$ cat src/rtl/ps2_keycode_rx.sv
// PS/2 Set-2 keyboard receiver: synchronizes the pins, deframes 11-bit frames and
// translates the supported scancodes into a held 8-bit HID usage code.
module ps2_keycode_rx #(
    parameter int SYNC_STAGES    = 2,
    parameter int TIMEOUT_CYCLES = 50000
) (
    input  logic       clock,
    input  logic       reset,
    input  logic       ps2_clk,
    input  logic       ps2_data,
    output logic [7:0] keycode,
    output logic       key_event,
    output logic       frame_error
);

    localparam int STAGES = (SYNC_STAGES < 2) ? 2 : SYNC_STAGES;
    localparam int TW     = $clog2(TIMEOUT_CYCLES + 1);
    localparam logic [TW-1:0] TIMEOUT_LAST = TW'(TIMEOUT_CYCLES - 1);

    typedef enum logic [1:0] {
        IDLE   = 2'd0,
        DATA   = 2'd1,
        PARITY = 2'd2,
        STOP   = 2'd3
    } state_t;

    // Synchronizers reset to 1 (the idle line level) so reset release never fakes an edge
    logic [STAGES-1:0] clk_sync_reg;
    logic [STAGES-1:0] data_sync_reg;
    logic              clk_prev_reg;
    logic              sync_clk;
    logic              sync_data;
    logic              fall_edge;

    always_ff @(posedge clock) begin
        if (reset) begin
            clk_sync_reg  <= {STAGES{1'b1}};
            data_sync_reg <= {STAGES{1'b1}};
            clk_prev_reg  <= 1'b1;
        end else begin
            clk_sync_reg  <= {clk_sync_reg[STAGES-2:0], ps2_clk};
            data_sync_reg <= {data_sync_reg[STAGES-2:0], ps2_data};
            clk_prev_reg  <= clk_sync_reg[STAGES-1];
        end
    end

    assign sync_clk  = clk_sync_reg[STAGES-1];
    assign sync_data = data_sync_reg[STAGES-1];
    assign fall_edge = clk_prev_reg & ~sync_clk;

    state_t          state_reg, state_next;
    logic [2:0]      bitcnt_reg, bitcnt_next;
    logic [7:0]      shift_reg, shift_next;
    logic            parity_reg, parity_next;
    logic [TW-1:0]   timeout_reg, timeout_next;
    logic            brk_pend_reg, brk_pend_next;
    logic            ext_pend_reg, ext_pend_next;
    logic [7:0]      keycode_reg, keycode_next;
    logic            key_event_reg, key_event_next;
    logic            frame_error_reg, frame_error_next;

    logic [7:0]      hid_code;
    logic            hid_valid;
    logic            frame_good;

    // Translation keyed on the extended prefix so that a bare 75 stays unmapped
    always_comb begin
        hid_code  = 8'h00;
        hid_valid = 1'b1;
        case ({ext_pend_reg, shift_reg})
            9'h029:  hid_code = 8'h2C;
            9'h05A:  hid_code = 8'h28;
            9'h01D:  hid_code = 8'h1A;
            9'h01C:  hid_code = 8'h04;
            9'h01B:  hid_code = 8'h16;
            9'h023:  hid_code = 8'h07;
            9'h076:  hid_code = 8'h29;
            9'h175:  hid_code = 8'h52;
            9'h172:  hid_code = 8'h51;
            9'h16B:  hid_code = 8'h50;
            9'h174:  hid_code = 8'h4F;
            default: hid_valid = 1'b0;
        endcase
    end

    assign frame_good = sync_data & (^{shift_reg, parity_reg});

    always_comb begin
        state_next       = state_reg;
        bitcnt_next      = bitcnt_reg;
        shift_next       = shift_reg;
        parity_next      = parity_reg;
        timeout_next     = timeout_reg;
        brk_pend_next    = brk_pend_reg;
        ext_pend_next    = ext_pend_reg;
        keycode_next     = keycode_reg;
        frame_error_next = 1'b0;
        key_event_next   = 1'b0;

        if (state_reg == IDLE || fall_edge) begin
            timeout_next = '0;
        end else begin
            timeout_next = timeout_reg + TW'(1);
        end

        case (state_reg)
            IDLE: begin
                if (fall_edge) begin
                    if (!sync_data) begin
                        state_next  = DATA;
                        bitcnt_next = 3'd0;
                    end else begin
                        frame_error_next = 1'b1;
                    end
                end
            end
            DATA: begin
                if (fall_edge) begin
                    shift_next  = {sync_data, shift_reg[7:1]};
                    bitcnt_next = bitcnt_reg + 3'd1;
                    if (bitcnt_reg == 3'd7) begin
                        state_next = PARITY;
                    end
                end
            end
            PARITY: begin
                if (fall_edge) begin
                    parity_next = sync_data;
                    state_next  = STOP;
                end
            end
            STOP: begin
                if (fall_edge) begin
                    state_next  = IDLE;
                    bitcnt_next = 3'd0;
                    if (!frame_good) begin
                        frame_error_next = 1'b1;
                        brk_pend_next    = 1'b0;
                        ext_pend_next    = 1'b0;
                    end else if (shift_reg == 8'hE0) begin
                        ext_pend_next = 1'b1;
                    end else if (shift_reg == 8'hF0) begin
                        brk_pend_next = 1'b1;
                    end else begin
                        if (hid_valid) begin
                            if (!brk_pend_reg) begin
                                keycode_next = hid_code;
                            end else if (hid_code == keycode_reg) begin
                                keycode_next = 8'h00;
                            end
                        end
                        brk_pend_next = 1'b0;
                        ext_pend_next = 1'b0;
                    end
                end
            end
            default: state_next = IDLE;
        endcase

        // A stalled keyboard clock mid-frame abandons the frame and any pending prefix
        if (state_reg != IDLE && !fall_edge && timeout_reg == TIMEOUT_LAST) begin
            state_next       = IDLE;
            bitcnt_next      = 3'd0;
            timeout_next     = '0;
            frame_error_next = 1'b1;
            brk_pend_next    = 1'b0;
            ext_pend_next    = 1'b0;
        end

        key_event_next = (keycode_next != keycode_reg);
    end

    always_ff @(posedge clock) begin
        if (reset) begin
            state_reg       <= IDLE;
            bitcnt_reg      <= 3'd0;
            shift_reg       <= 8'h00;
            parity_reg      <= 1'b0;
            timeout_reg     <= '0;
            brk_pend_reg    <= 1'b0;
            ext_pend_reg    <= 1'b0;
            keycode_reg     <= 8'h00;
            key_event_reg   <= 1'b0;
            frame_error_reg <= 1'b0;
        end else begin
            state_reg       <= state_next;
            bitcnt_reg      <= bitcnt_next;
            shift_reg       <= shift_next;
            parity_reg      <= parity_next;
            timeout_reg     <= timeout_next;
            brk_pend_reg    <= brk_pend_next;
            ext_pend_reg    <= ext_pend_next;
            keycode_reg     <= keycode_next;
            key_event_reg   <= key_event_next;
            frame_error_reg <= frame_error_next;
        end
    end

    assign keycode     = keycode_reg;
    assign key_event   = key_event_reg;
    assign frame_error = frame_error_reg;

endmodule
$ cat config.mk
export PLATFORM = ihp-sg13g2
export DESIGN_NAME = ps2_keycode_rx
export DESIGN_NICKNAME = d
export VERILOG_FILES = /design/src/rtl/ps2_keycode_rx.sv
export SDC_FILE = /design/constraint.sdc
export NUM_CORES = 1
export LEC_CHECK = 0
export BUFFER_PORTS_ARGS = -buffer_cell sg13g2_buf_2
export CAP_MARGIN = 20
export CORE_ASPECT_RATIO = 2
export CORE_MARGIN = 18
export CORE_UTILIZATION = 45
export DETAILED_ROUTE_END_ITERATION = 8
export GPL_ROUTABILITY_DRIVEN = 0
export PLACE_DENSITY = 0.73
export SLEW_MARGIN = 25
export SYNTH_ARGS = -nofsm -noshare
export SYNTH_HDL_FRONTEND = slang
export SYNTH_SLANG_ARGS = --single-unit
$ cat constraint.sdc
create_clock -name clock -period 1.6 [get_ports clock]
set_input_delay 0 -clock clock [delete_from_list [all_inputs] [get_ports clock]]
set_output_delay 0 -clock clock [all_outputs]
set_load 0.01 [all_outputs]
== Word level (Yosys, flattened, before mapping) ==
Index checks and enable logic that the tools add are counted.
Widths: inputs -> output; s select.

* $add $sub $neg: 2
* Equal/unequal tests: 28
* Muxes and demuxes: 34
* Bitwise logic cells: 3
* Reduce and logical (&&, ||, !) cells: 17

{| class="wikitable"
|+ Operator list
! operator !! number
|-
| $pmux 7 s11 || 1
|-
| $mux 8 || 8
|-
| $eq 9x9->1 const B || 4
|-
| $eq 9x5->1 const B || 3
|-
| $eq 9x6->1 const B || 2
|-
| $eq 9x7->1 const B || 2
|-
| $add 16x1->16 const B || 1
|-
| $eq 16x16->1 const B || 1
|-
| $eq 8x8->1 const B || 2
|-
| $ne 2x2->1 const B || 7
|-
| $mux 1 || 12
|-
| $mux 2 || 6
|-
| $mux 3 || 4
|-
| $reduce_or 11->1 || 1
|-
| $pmux 3 s3 || 1
|-
| $reduce_xor 9->1 || 1
|-
| $eq 8x8->1 || 1
|-
| $ne 8x8->1 || 1
|-
| $pmux 2 s4 || 1
|-
| $reduce_and 3->1 || 2
|-
| $reduce_and 6->1 || 1
|-
| $reduce_and 5->1 || 1
|-
| $eq 2x2->1 const B || 2
|-
| $reduce_and 2->1 || 2
|-
| other kinds (15) || 17
|}

* Bits in registers: 47
* Bits of input ports: 4
* Output and inout bits: 10
* Word-level logic and storage cells: 97

== Depth between registers and ports, before layout ==
Gate-level depths: netlist of the first run.

* Depth after elaboration: 12
* Depth in mapped cells: 11
* Gate-level depth less buffers: 9

== Worst setup path before layout of the first run ==
No wires, ideal clock.

* Path kind: register to register
* Start point: register shift_reg[7]
* End point: register key_event_reg, in the netlist key_event
* Setup time: 124 ps
* Arrival: 1480 ps
* Data required time: 1476 ps
* Path slack: -5 ps
* Cell stages (with the launch flop): 12
* Buffers on the path: 2
* Period minus slack after synthesis: 1605 ps
* Cell sequence: dfrbpq_1 -> buf_8 -> nand3b_1 -> nor4_2 -> nand3_1 -> nor3_1 -> a221oi_1 -> or4_1 -> a21o_1 -> buf_8 -> a21o_1 -> a21oi_2

* Word-level cells in the longest chain between the ends: 12
* Elaborated cells on any way between the ends: 28
* Those cells by class: 15 x eq/ne; 10 x mux; 1 x bitwise; 2 x reduce/logical

{| class="wikitable"
|+ RTL lines
! item !! line !! source
|-
| start: declaration || 53 || <nowiki>logic [7:0] shift_reg, shift_next;</nowiki>
|-
| start signal: assignment || 188 || <nowiki>shift_reg <= shift_next;</nowiki>
|-
| $eq 9x9->1 (tied with other cells) || 70 || <nowiki>case ({ext_pend_reg, shift_reg})</nowiki>
|-
| $pmux 7 s11 || 70 ||
|-
| $eq 8x8->1 || 148 || <nowiki>end else if (hid_code == keycode_reg) begin</nowiki>
|-
| $mux 8 || 148 ||
|-
| $mux 8 || 146 || <nowiki>if (!brk_pend_reg) begin</nowiki>
|-
| $mux 8 || 145 || <nowiki>if (hid_valid) begin</nowiki>
|-
| $mux 8 || 142 || <nowiki>end else if (shift_reg == 8'hF0) begin</nowiki>
|-
| $mux 8 || 140 || <nowiki>end else if (shift_reg == 8'hE0) begin</nowiki>
|-
| $mux 8 (*) || 136 || <nowiki>if (!frame_good) begin</nowiki>
|-
| $mux 8 (*) || 133 || <nowiki>if (fall_edge) begin</nowiki>
|-
| $mux 8 (*) || 106 || <nowiki>case (state_reg)</nowiki>
|-
| $ne 8x8->1 (*) || 170 || <nowiki>key_event_next = (keycode_next != keycode_reg);</nowiki>
|-
| end signal: assignment || 194 || <nowiki>key_event_reg <= key_event_next;</nowiki>
|-
| end: declaration || 59 || <nowiki>logic key_event_reg, key_event_next;</nowiki>
|}

Mark *: on every way between the ends. The rest lies on a longest branch, timed or not.
A chain may end at the register's enable or synchronous reset.

== Worst setup path in the final report of the first run ==
* Start point: register shift_reg[6]
* End point: register key_event_reg, in the netlist key_event

Same word-level chain as after synthesis.

==> results of run 1 <==
==> cells by family (layout without fill, tap and decap cells) <==
group                  Yosys count  in the layout  synth area share (%)
AO/OA/AOI/OAI                   59             59                  11.8
XOR/XNOR                        24             24                  6.83
buffers and inverters           33            149                  5.62
flip-flops                      47             47                  45.2
multiplexers                     1              1                 0.356
other                            1             47                 0.142
AND/OR/NAND/NOR                172            172                  30.1
==> timing repair <==
| item | 4_1_cts | 5_1_grt |
|---|---|---|
| setup endpoints to repair | 10 | 13 |
| resized for setup | 17 | 16 |
| endpoints found under the hold margin | 2 | 0 |
| pin swaps | 26 | 25 |
| hold buffers | 2 | 0 |
| setup buffers | 13 | 16 |
==> worst max-delay path, cell delays in order, from the launching register on <==
cell and delay, ns:
sg13g2_dfrbpq_2 0.21, sg13g2_or2_1 0.13, sg13g2_buf_2 0.10, sg13g2_nor4_2 0.05, sg13g2_o21ai_1 0.20, sg13g2_a21o_1 0.18, sg13g2_nand4_1 0.16, sg13g2_or4_1 0.23
sg13g2_a21o_2 0.19, sg13g2_a21o_1 0.13, sg13g2_a21oi_2 0.05
==> layer usage <==
| metal | vias up | GRT usage, % | routed length [microns] |
|---|---|---|---|
| Metal5 | - | 0 | 0 |
| Metal2 | 1209 | 23.1 | 6230 |
| Metal3 | 163 | 6.52 | 2610 |
| Metal1 | 1460 | - | - |
| Metal4 | 0 | 2.53 | 1760 |
==> worst max-delay path by stage <==
stage / startpoint / to / slack, ns / cells past startpoint
2_1_floorplan: shift_reg[7] / key_event / 0.002 / 11
3_3_place_gp: shift_reg[0] / key_event / -0.17 / 10
3_5_place_dp: shift_reg[0] / key_event / -0.25 / 10
4_1_cts: shift_reg[0] / key_event / -0.07 / 10
5_1_grt: shift_reg[0] / key_event / -0.23 / 11
6_report: shift_reg[6] / key_event / -0.16 / 10
==> cell usage after synthesis (all sizes together) <==
library cell  instances  area, sq um
a21o                  6         76.2
a21oi                25          232
a221oi                4         58.1
a22oi                 9         97.6
and2                  6         54.4
and3                  2         25.4
and4                  4         59.9
buf                  16          194
dfrbpq               47         2300
inv                  17         92.5
mux2                  1         18.1
nand2                42          305
nand2b               10         90.7
nand3                10         90.7
nand3b                4         50.8
nand4                 7         76.2
nor2                 47          341
nor2b                 7         63.5
nor3                  6         61.7
nor4                  9          131
o21ai                15          136
or2                  14          129
or3                   1         12.7
or4                   3         43.5
tiehi                 1         7.26
xnor2                11          160
xor2                 13          189
==> layout make-up <==
class	instances	share of cell area (%)
tie	47	5.20
clock inverter	1	0.0829
multi-input combinational	256	39.3
inverter	17	1.41
clock buffer	9	3.23
sequential	47	35.3
timing repair buffer	122	15.4
==> power by group through the flow <==
| stage | logic (uW) | clock network (uW) | registers (uW) |
|---|---|---|---|
| after floorplan | 26.9 | 0 | 1600 |
| after global placement | 36.7 | 0 | 1600 |
| after detailed placement | 37.4 | 0 | 1600 |
| after CTS | 40.4 | 724 | 1590 |
| after global routing | 48.9 | 768 | 1590 |
| final | 42.0 | 704 | 1590 |
==> per-stage QoR <==
step / worst slack, ns / instance area [sq um] / total power [uW] / hold slack (ns) / instances
floorplan: 0.00189 / 5430 / 1630 / 0.105 / 383
global placement: -0.171 / 5950 / 1640 / 0.168 / 460
detailed placement: -0.249 / 5950 / 1640 / 0.170 / 460
CTS: -0.0722 / 6400 / 2350 / 0.0446 / 485
global route: -0.232 / 6560 / 2400 / 0.0490 / 499
finish: -0.156 / 6560 / 2330 / 0.0456 / 499
==> flow_summary.rst, run 1 <==
.. list-table::
   :header-rows: 1

   * - Metric
     - Value
   * - Detailed-route DRC error count
     - 0
   * - Latest clock arrival within the worst-skew pair
     - around 0.18 ns
   * - Number of cells traversed by the worst hold path
     - 2
   * - Clock Sink Count
     - between 40 and 50
   * - CTS H-Tree Depth
     - 3
   * - Max Fclk
     - roughly 0.57 GHz
   * - CTS tree
     - done
   * - Initial antenna violation count
     - 0
   * - FF-to-FF End
     - key_event
   * - Number of max-cap violations
     - 0
   * - Max transition margin
     - between 80% and 90%
   * - Power per standard cell area
     - 356 nW/um^2
   * - Global-route wire length before repair
     - approximately 16000 microns
   * - CORE AREA
     - between 10000 and 15000 sq um
   * - Total detailed-routing wirelength
     - between 10000 and 15000 microns
   * - Horizontal die dimension
     - 111 microns
   * - Number of design-rule violations left by the first detailed-router iteration
     - 177
   * - Startpoint-to-endpoint class of the critical path
     - reg2reg
   * - Total Die Area
     - 20800 sq um
   * - Bufs on Longest Clock Path
     - 2
   * - Leak pwr
     - around 0.31 uW
   * - Warning count from the yosys run
     - 1
   * - Number of buffers added on ports
     - 13
   * - Netlist area before placement
     - 5100 sq um
   * - Total global routing track utilization
     - around 7.4%
   * - Global route overflow
     - 0
   * - Register cell area after layout
     - about 2300 sq um
   * - Result of the run
     - finished, violations left
   * - Number of fill cells
     - 627
   * - Cell-internal power
     - approximately 2000 uW
   * - Chip Height
     - between 150 and 200 microns
   * - Unrepaired setup endpoints after global routing
     - yes
   * - Number of nets in the final layout
     - ~500
   * - Hold Path Origin
     - reset
   * - Switching power of the nets
     - about 320 uW
   * - Sequential element share of the synthesized area
     - 45.2%
   * - Startpoint Class
     - flop
   * - Synthesis-to-finish area growth
     - 28.7%
   * - Gate count after technology mapping
     - roughly 340
   * - Count of endpoints failing hold in the final timing report
     - 0
   * - Number of synthesized register bits
     - 47
   * - Switching part of the total
     - between 10% and 20%
   * - Number of well-tap cells placed
     - 0
   * - Via count of the first global-routing pass
     - around 2600
   * - Final worst path period need
     - around 1.8 ns
   * - Per-cell via count in the routed design
     - between 5 and 6
   * - CTS root buf
     - sg13g2_buf_8
   * - Least-Margin Pin Slew
     - approximately 0.27 ns
   * - Number of antenna diodes
     - 0
   * - Clock transition at the registers of the reported paths
     - 0.03 ns
   * - Worst Reg2Reg Path Length in Cells
     - 10
   * - Part of the total power dissipated in sequential elements
     - 68.0%
   * - Max Fanout on Critical Path
     - 8
   * - Final WS setup
     - -0.156 ns
   * - Number of distinct library cell variants in the gate-level netlist after synthesis
     - 35
   * - Average wire per cell in the routed design
     - roughly 21 microns
   * - Ports placed on the boundary
     - 14
   * - Syn avg cell area
     - ~15 sq um
   * - Violations in the final reports
     - setup timing
   * - Arrival time at the worst endpoint
     - between 1.5 and 2 ns
   * - Commonest non-fill, non-tap cells in the layout
     - 92 x sg13g2_buf_1, 47 x sg13g2_tiehi, 45 x sg13g2_nor2_1
   * - Final cycle utilization of the critical path
     - 110%
   * - TritonCTS buffer count
     - 9
   * - IR Drop Worst-Case VDD
     - roughly 4300 uV
   * - Drt pass-1 iters
     - 4
   * - Detailed placer's ending HPWL
     - between 8000 and 9000 microns
   * - Area of the multi-input gates
     - approximately 2600 sq um
   * - Number of max-fanout violations in the final report
     - 0
   * - Count of endpoints failing setup in the final report
     - 8
   * - Part of the power in the clock network
     - 30.2%
   * - Most common cell after layout, fill and taps aside
     - sg13g2_buf_1
   * - Setup TNS
     - -0.893 ns
   * - ANT nets after route
     - 0
   * - Worst setup slack for register-to-register paths
     - -0.16 ns
   * - Setup skew after layout
     - between 0.005 and 0.006 ns
   * - Class of the worst hold path
     - in2reg
   * - Final core area utilization
     - between 50 and 60%
   * - Flip-flop count of the largest register after layout
     - 16
   * - Initial standard-cell utilization of the core
     - a little under half
   * - Fin. max-slew vios
     - 0
   * - Source of the worst register-to-register timing path
     - shift_reg[6]
   * - Worst min-delay path endpoint
     - clk_sync_reg[0]
   * - Worst endpoint required time
     - 1.66 ns
   * - Setup crit end kind
     - flop
   * - Via count of the routed design
     - 2832
   * - Floorplan row count
     - 39
   * - Portion of total power attributed to combinational logic
     - under 10%
   * - Largest net degree at the start of global routing
     - 9
   * - Fraction of layout cells with a size suffix above 1
     - 13.2%
No activity file was read; power rests on OpenSTA's default activity.
==> run 2, diff against run 1 <==
Settings changed: CORE_ASPECT_RATIO 2 to default.
==> run 2 against run 1 <==
Net effect:
- the run still ends with setup timing unresolved
- first-iteration DRC count increased by 14%
- routed wire length decreased by 12%
- clock-buffer cell count unchanged
- via count decreased by 4.3%
- clock skew increased by 0.0024 ns
- global-route usage decreased by 1.1 points
- maximum frequency decreased by 0.82%
- design area decreased by 2.6%
- die area decreased by 2.2%
- power decreased by 10%
- non-clock buffer count decreased by 12
==> flow_summary.rst, run 2 (synthesized netlist as in run 1, its figures left out) <==
.. list-table::
   :header-rows: 1

   * - Metric
     - Value
   * - Clock Sink Count
     - 47
   * - Final cycle utilization of the critical path
     - 111%
   * - Portion of total power attributed to combinational logic
     - roughly 2%
   * - Startpoint-to-endpoint class of the critical path
     - reg2reg
   * - Number of buffers added on ports
     - 13
   * - Number of antenna diodes
     - 0
   * - Switching part of the total
     - between 10 and 15%
   * - CTS H-Tree Depth
     - 3
   * - CTS root buf
     - sg13g2_buf_4
   * - Number of cells traversed by the worst hold path
     - 1
   * - Number of max-cap violations
     - 0
   * - Bufs on Longest Clock Path
     - 2
   * - Largest net degree at the start of global routing
     - 9
   * - Leak pwr
     - between 0.2 and 0.3 uW
   * - Max transition margin
     - between 90% and 100%
   * - FF-to-FF End
     - key_event
   * - Via count of the routed design
     - approximately 2700
   * - Final WS setup
     - -0.171 ns
   * - Part of the power in the clock network
     - 22.6%
   * - Least-Margin Pin Slew
     - 0.238 ns
   * - Final worst path period need
     - roughly 1.8 ns
   * - Count of endpoints failing setup in the final report
     - 8
   * - Total detailed-routing wirelength
     - between 9000 and 10000 microns
   * - Arrival time at the worst endpoint
     - about 1.9 ns
   * - Number of fill cells
     - a little over 600
   * - Source of the worst register-to-register timing path
     - shift_reg[5]
   * - Final core area utilization
     - 59.0%
   * - Part of the total power dissipated in sequential elements
     - about three quarters
   * - Cell count after placement
     - 445
   * - Worst endpoint required time
     - 1.71 ns
   * - Result of the run
     - finished, violations left
   * - Latest clock arrival within the worst-skew pair
     - approximately 0.23 ns
   * - Number of well-tap cells placed
     - 0
   * - Via count of the first global-routing pass
     - about 2500
   * - Hold Path Origin
     - clk_sync_reg[0]
   * - Number of max-fanout violations in the final report
     - 0
   * - Drt pass-1 iters
     - 4
   * - ANT nets after route
     - 0
   * - Average wire per cell in the routed design
     - approximately 19 microns
   * - Setup crit end kind
     - flop
   * - Cell-internal power
     - roughly 1800 uW
   * - Horizontal die dimension
     - about 140 microns
   * - Per-cell via count in the routed design
     - around 5.6
   * - Switching power of the nets
     - slightly below 300 uW
   * - CORE AREA
     - 10800 sq um
   * - Detailed placer's ending HPWL
     - between 6000 and 7000 microns
   * - Clock transition at the registers of the reported paths
     - ~0.05 ns
   * - Number of nets in the final layout
     - around 490
   * - Count of endpoints failing hold in the final timing report
     - 0
   * - Ports placed on the boundary
     - 14
   * - CTS tree
     - done
   * - Worst Reg2Reg Path Length in Cells
     - 12
   * - Max Fclk
     - about 0.56 GHz
   * - Fraction of layout cells with a size suffix above 1
     - between 10% and 20%
   * - Global-route wire length before repair
     - 14500 microns
   * - TritonCTS buffer count
     - 9
   * - Power per standard cell area
     - around 330 nW/um^2
   * - Number of standard cells in the layout, taps in and fillers out
     - slightly below 500
   * - Total global routing track utilization
     - under 10%
   * - Max Fanout on Critical Path
     - 5
   * - Chip Height
     - approximately 140 microns
   * - Most common cell after layout, fill and taps aside
     - sg13g2_buf_1
   * - Flip-flop count of the largest register after layout
     - 16
   * - Worst setup slack for register-to-register paths
     - -0.17 ns
   * - Global route overflow
     - 0
   * - Worst min-delay path endpoint
     - clk_sync_reg[1]
   * - Fin. max-slew vios
     - 0
   * - Post-layout total power
     - roughly 2100 uW
   * - Setup skew after layout
     - 0.00753 ns
   * - Class of the worst hold path
     - reg2reg
   * - Floorplan row count
     - 27
   * - Detailed-route DRC error count
     - 0
   * - Initial standard-cell utilization of the core
     - around 47%
   * - Number of design-rule violations left by the first detailed-router iteration
     - around 200
   * - Startpoint Class
     - flop
   * - Initial antenna violation count
     - 0
   * - Synthesis-to-finish area growth
     - 25.4%
   * - IR Drop Worst-Case VDD
     - 5030 uV
   * - Unrepaired setup endpoints after global routing
     - yes
   * - Commonest non-fill, non-tap cells in the layout
     - 84 x sg13g2_buf_1, 47 x sg13g2_tiehi, 45 x sg13g2_nor2_1
   * - Violations in the final reports
     - setup timing
   * - Total Die Area
     - 20300 sq um
## run 2: layout make-up
type	count	area [sq um]	share of cell area, %
Sequential cell	47	2320	36.3
Timing Repair Buffer	110	916	14.3
Clock buffer	9	131	2.04
Clock inverter	1	5.44	0.0852
Multi-Input combinational cell	256	2590	40.5
Tie cell	47	341	5.34
Inverter	17	92.5	1.45
## run 2: worst max-delay path: stages, from the launching register on
cell and delay (ns):
sg13g2_dfrbpq_2 0.20, sg13g2_buf_1 0.08, sg13g2_buf_2 0.10, sg13g2_or2_1 0.11
sg13g2_or4_1 0.18, sg13g2_a21o_1 0.17, sg13g2_o21ai_1 0.06, sg13g2_a221oi_1 0.12
sg13g2_or4_1 0.23, sg13g2_a21o_1 0.15, sg13g2_buf_1 0.08, sg13g2_a21o_1 0.12
sg13g2_a21oi_2 0.06
## run 2: repair_timing
action                     CTS  global route
setup endpoints to repair   10            12
setup buffers               18            12
pin swaps                   16            15
gates resized for setup     16            11
cloned                       0             0
hold endpoints to repair     3             0
hold buffers                 3             0
## run 2: worst max-delay path by stage
stage	slack, ns	from	endpoint
after CTS	-0.05	shift_reg[7]	keycode[4]
after global routing	-0.29	shift_reg[7]	keycode[2]
after floorplan	0.002	shift_reg[7]	key_event
after global placement	-0.03	shift_reg[6]	keycode[2]
final	-0.17	shift_reg[5]	key_event
after detailed placement	-0.20	shift_reg[5]	keycode[4]
## run 2: routing by layer
metal	GRT usage [%]	wire length (microns)	up-vias	share of wire, %
Metal3	8.87	3660	65	39
Metal4	0.0922	327	2	3.5
Metal2	16.9	5330	1213	57
Metal1	-	-	1429	-
Metal5	0	10	-	0.11
## run 2: power by group through the flow
stage	logic [uW]	clock network, uW	registers, uW
final	41.6	475	1580
after detailed placement	35.0	0	1600
after global placement	34.5	0	1600
after floorplan	26.9	0	1600
after global routing	48.1	536	1580
after CTS	39.6	495	1580
## run 2: through the flow
step	setup WS [ns]	hold WS (ns)	TNS [ns]	instance area, sq um
3_3_place_gp	-0.0338	0.166	-0.210	5860
4_1_cts	-0.0521	0.290	-0.273	6230
3_5_place_dp	-0.199	0.167	-1.44	5860
6_report	-0.171	0.288	-1.17	6390
2_1_floorplan	0.00189	0.105	0	5430
5_1_grt	-0.290	0.301	-2.37	6390
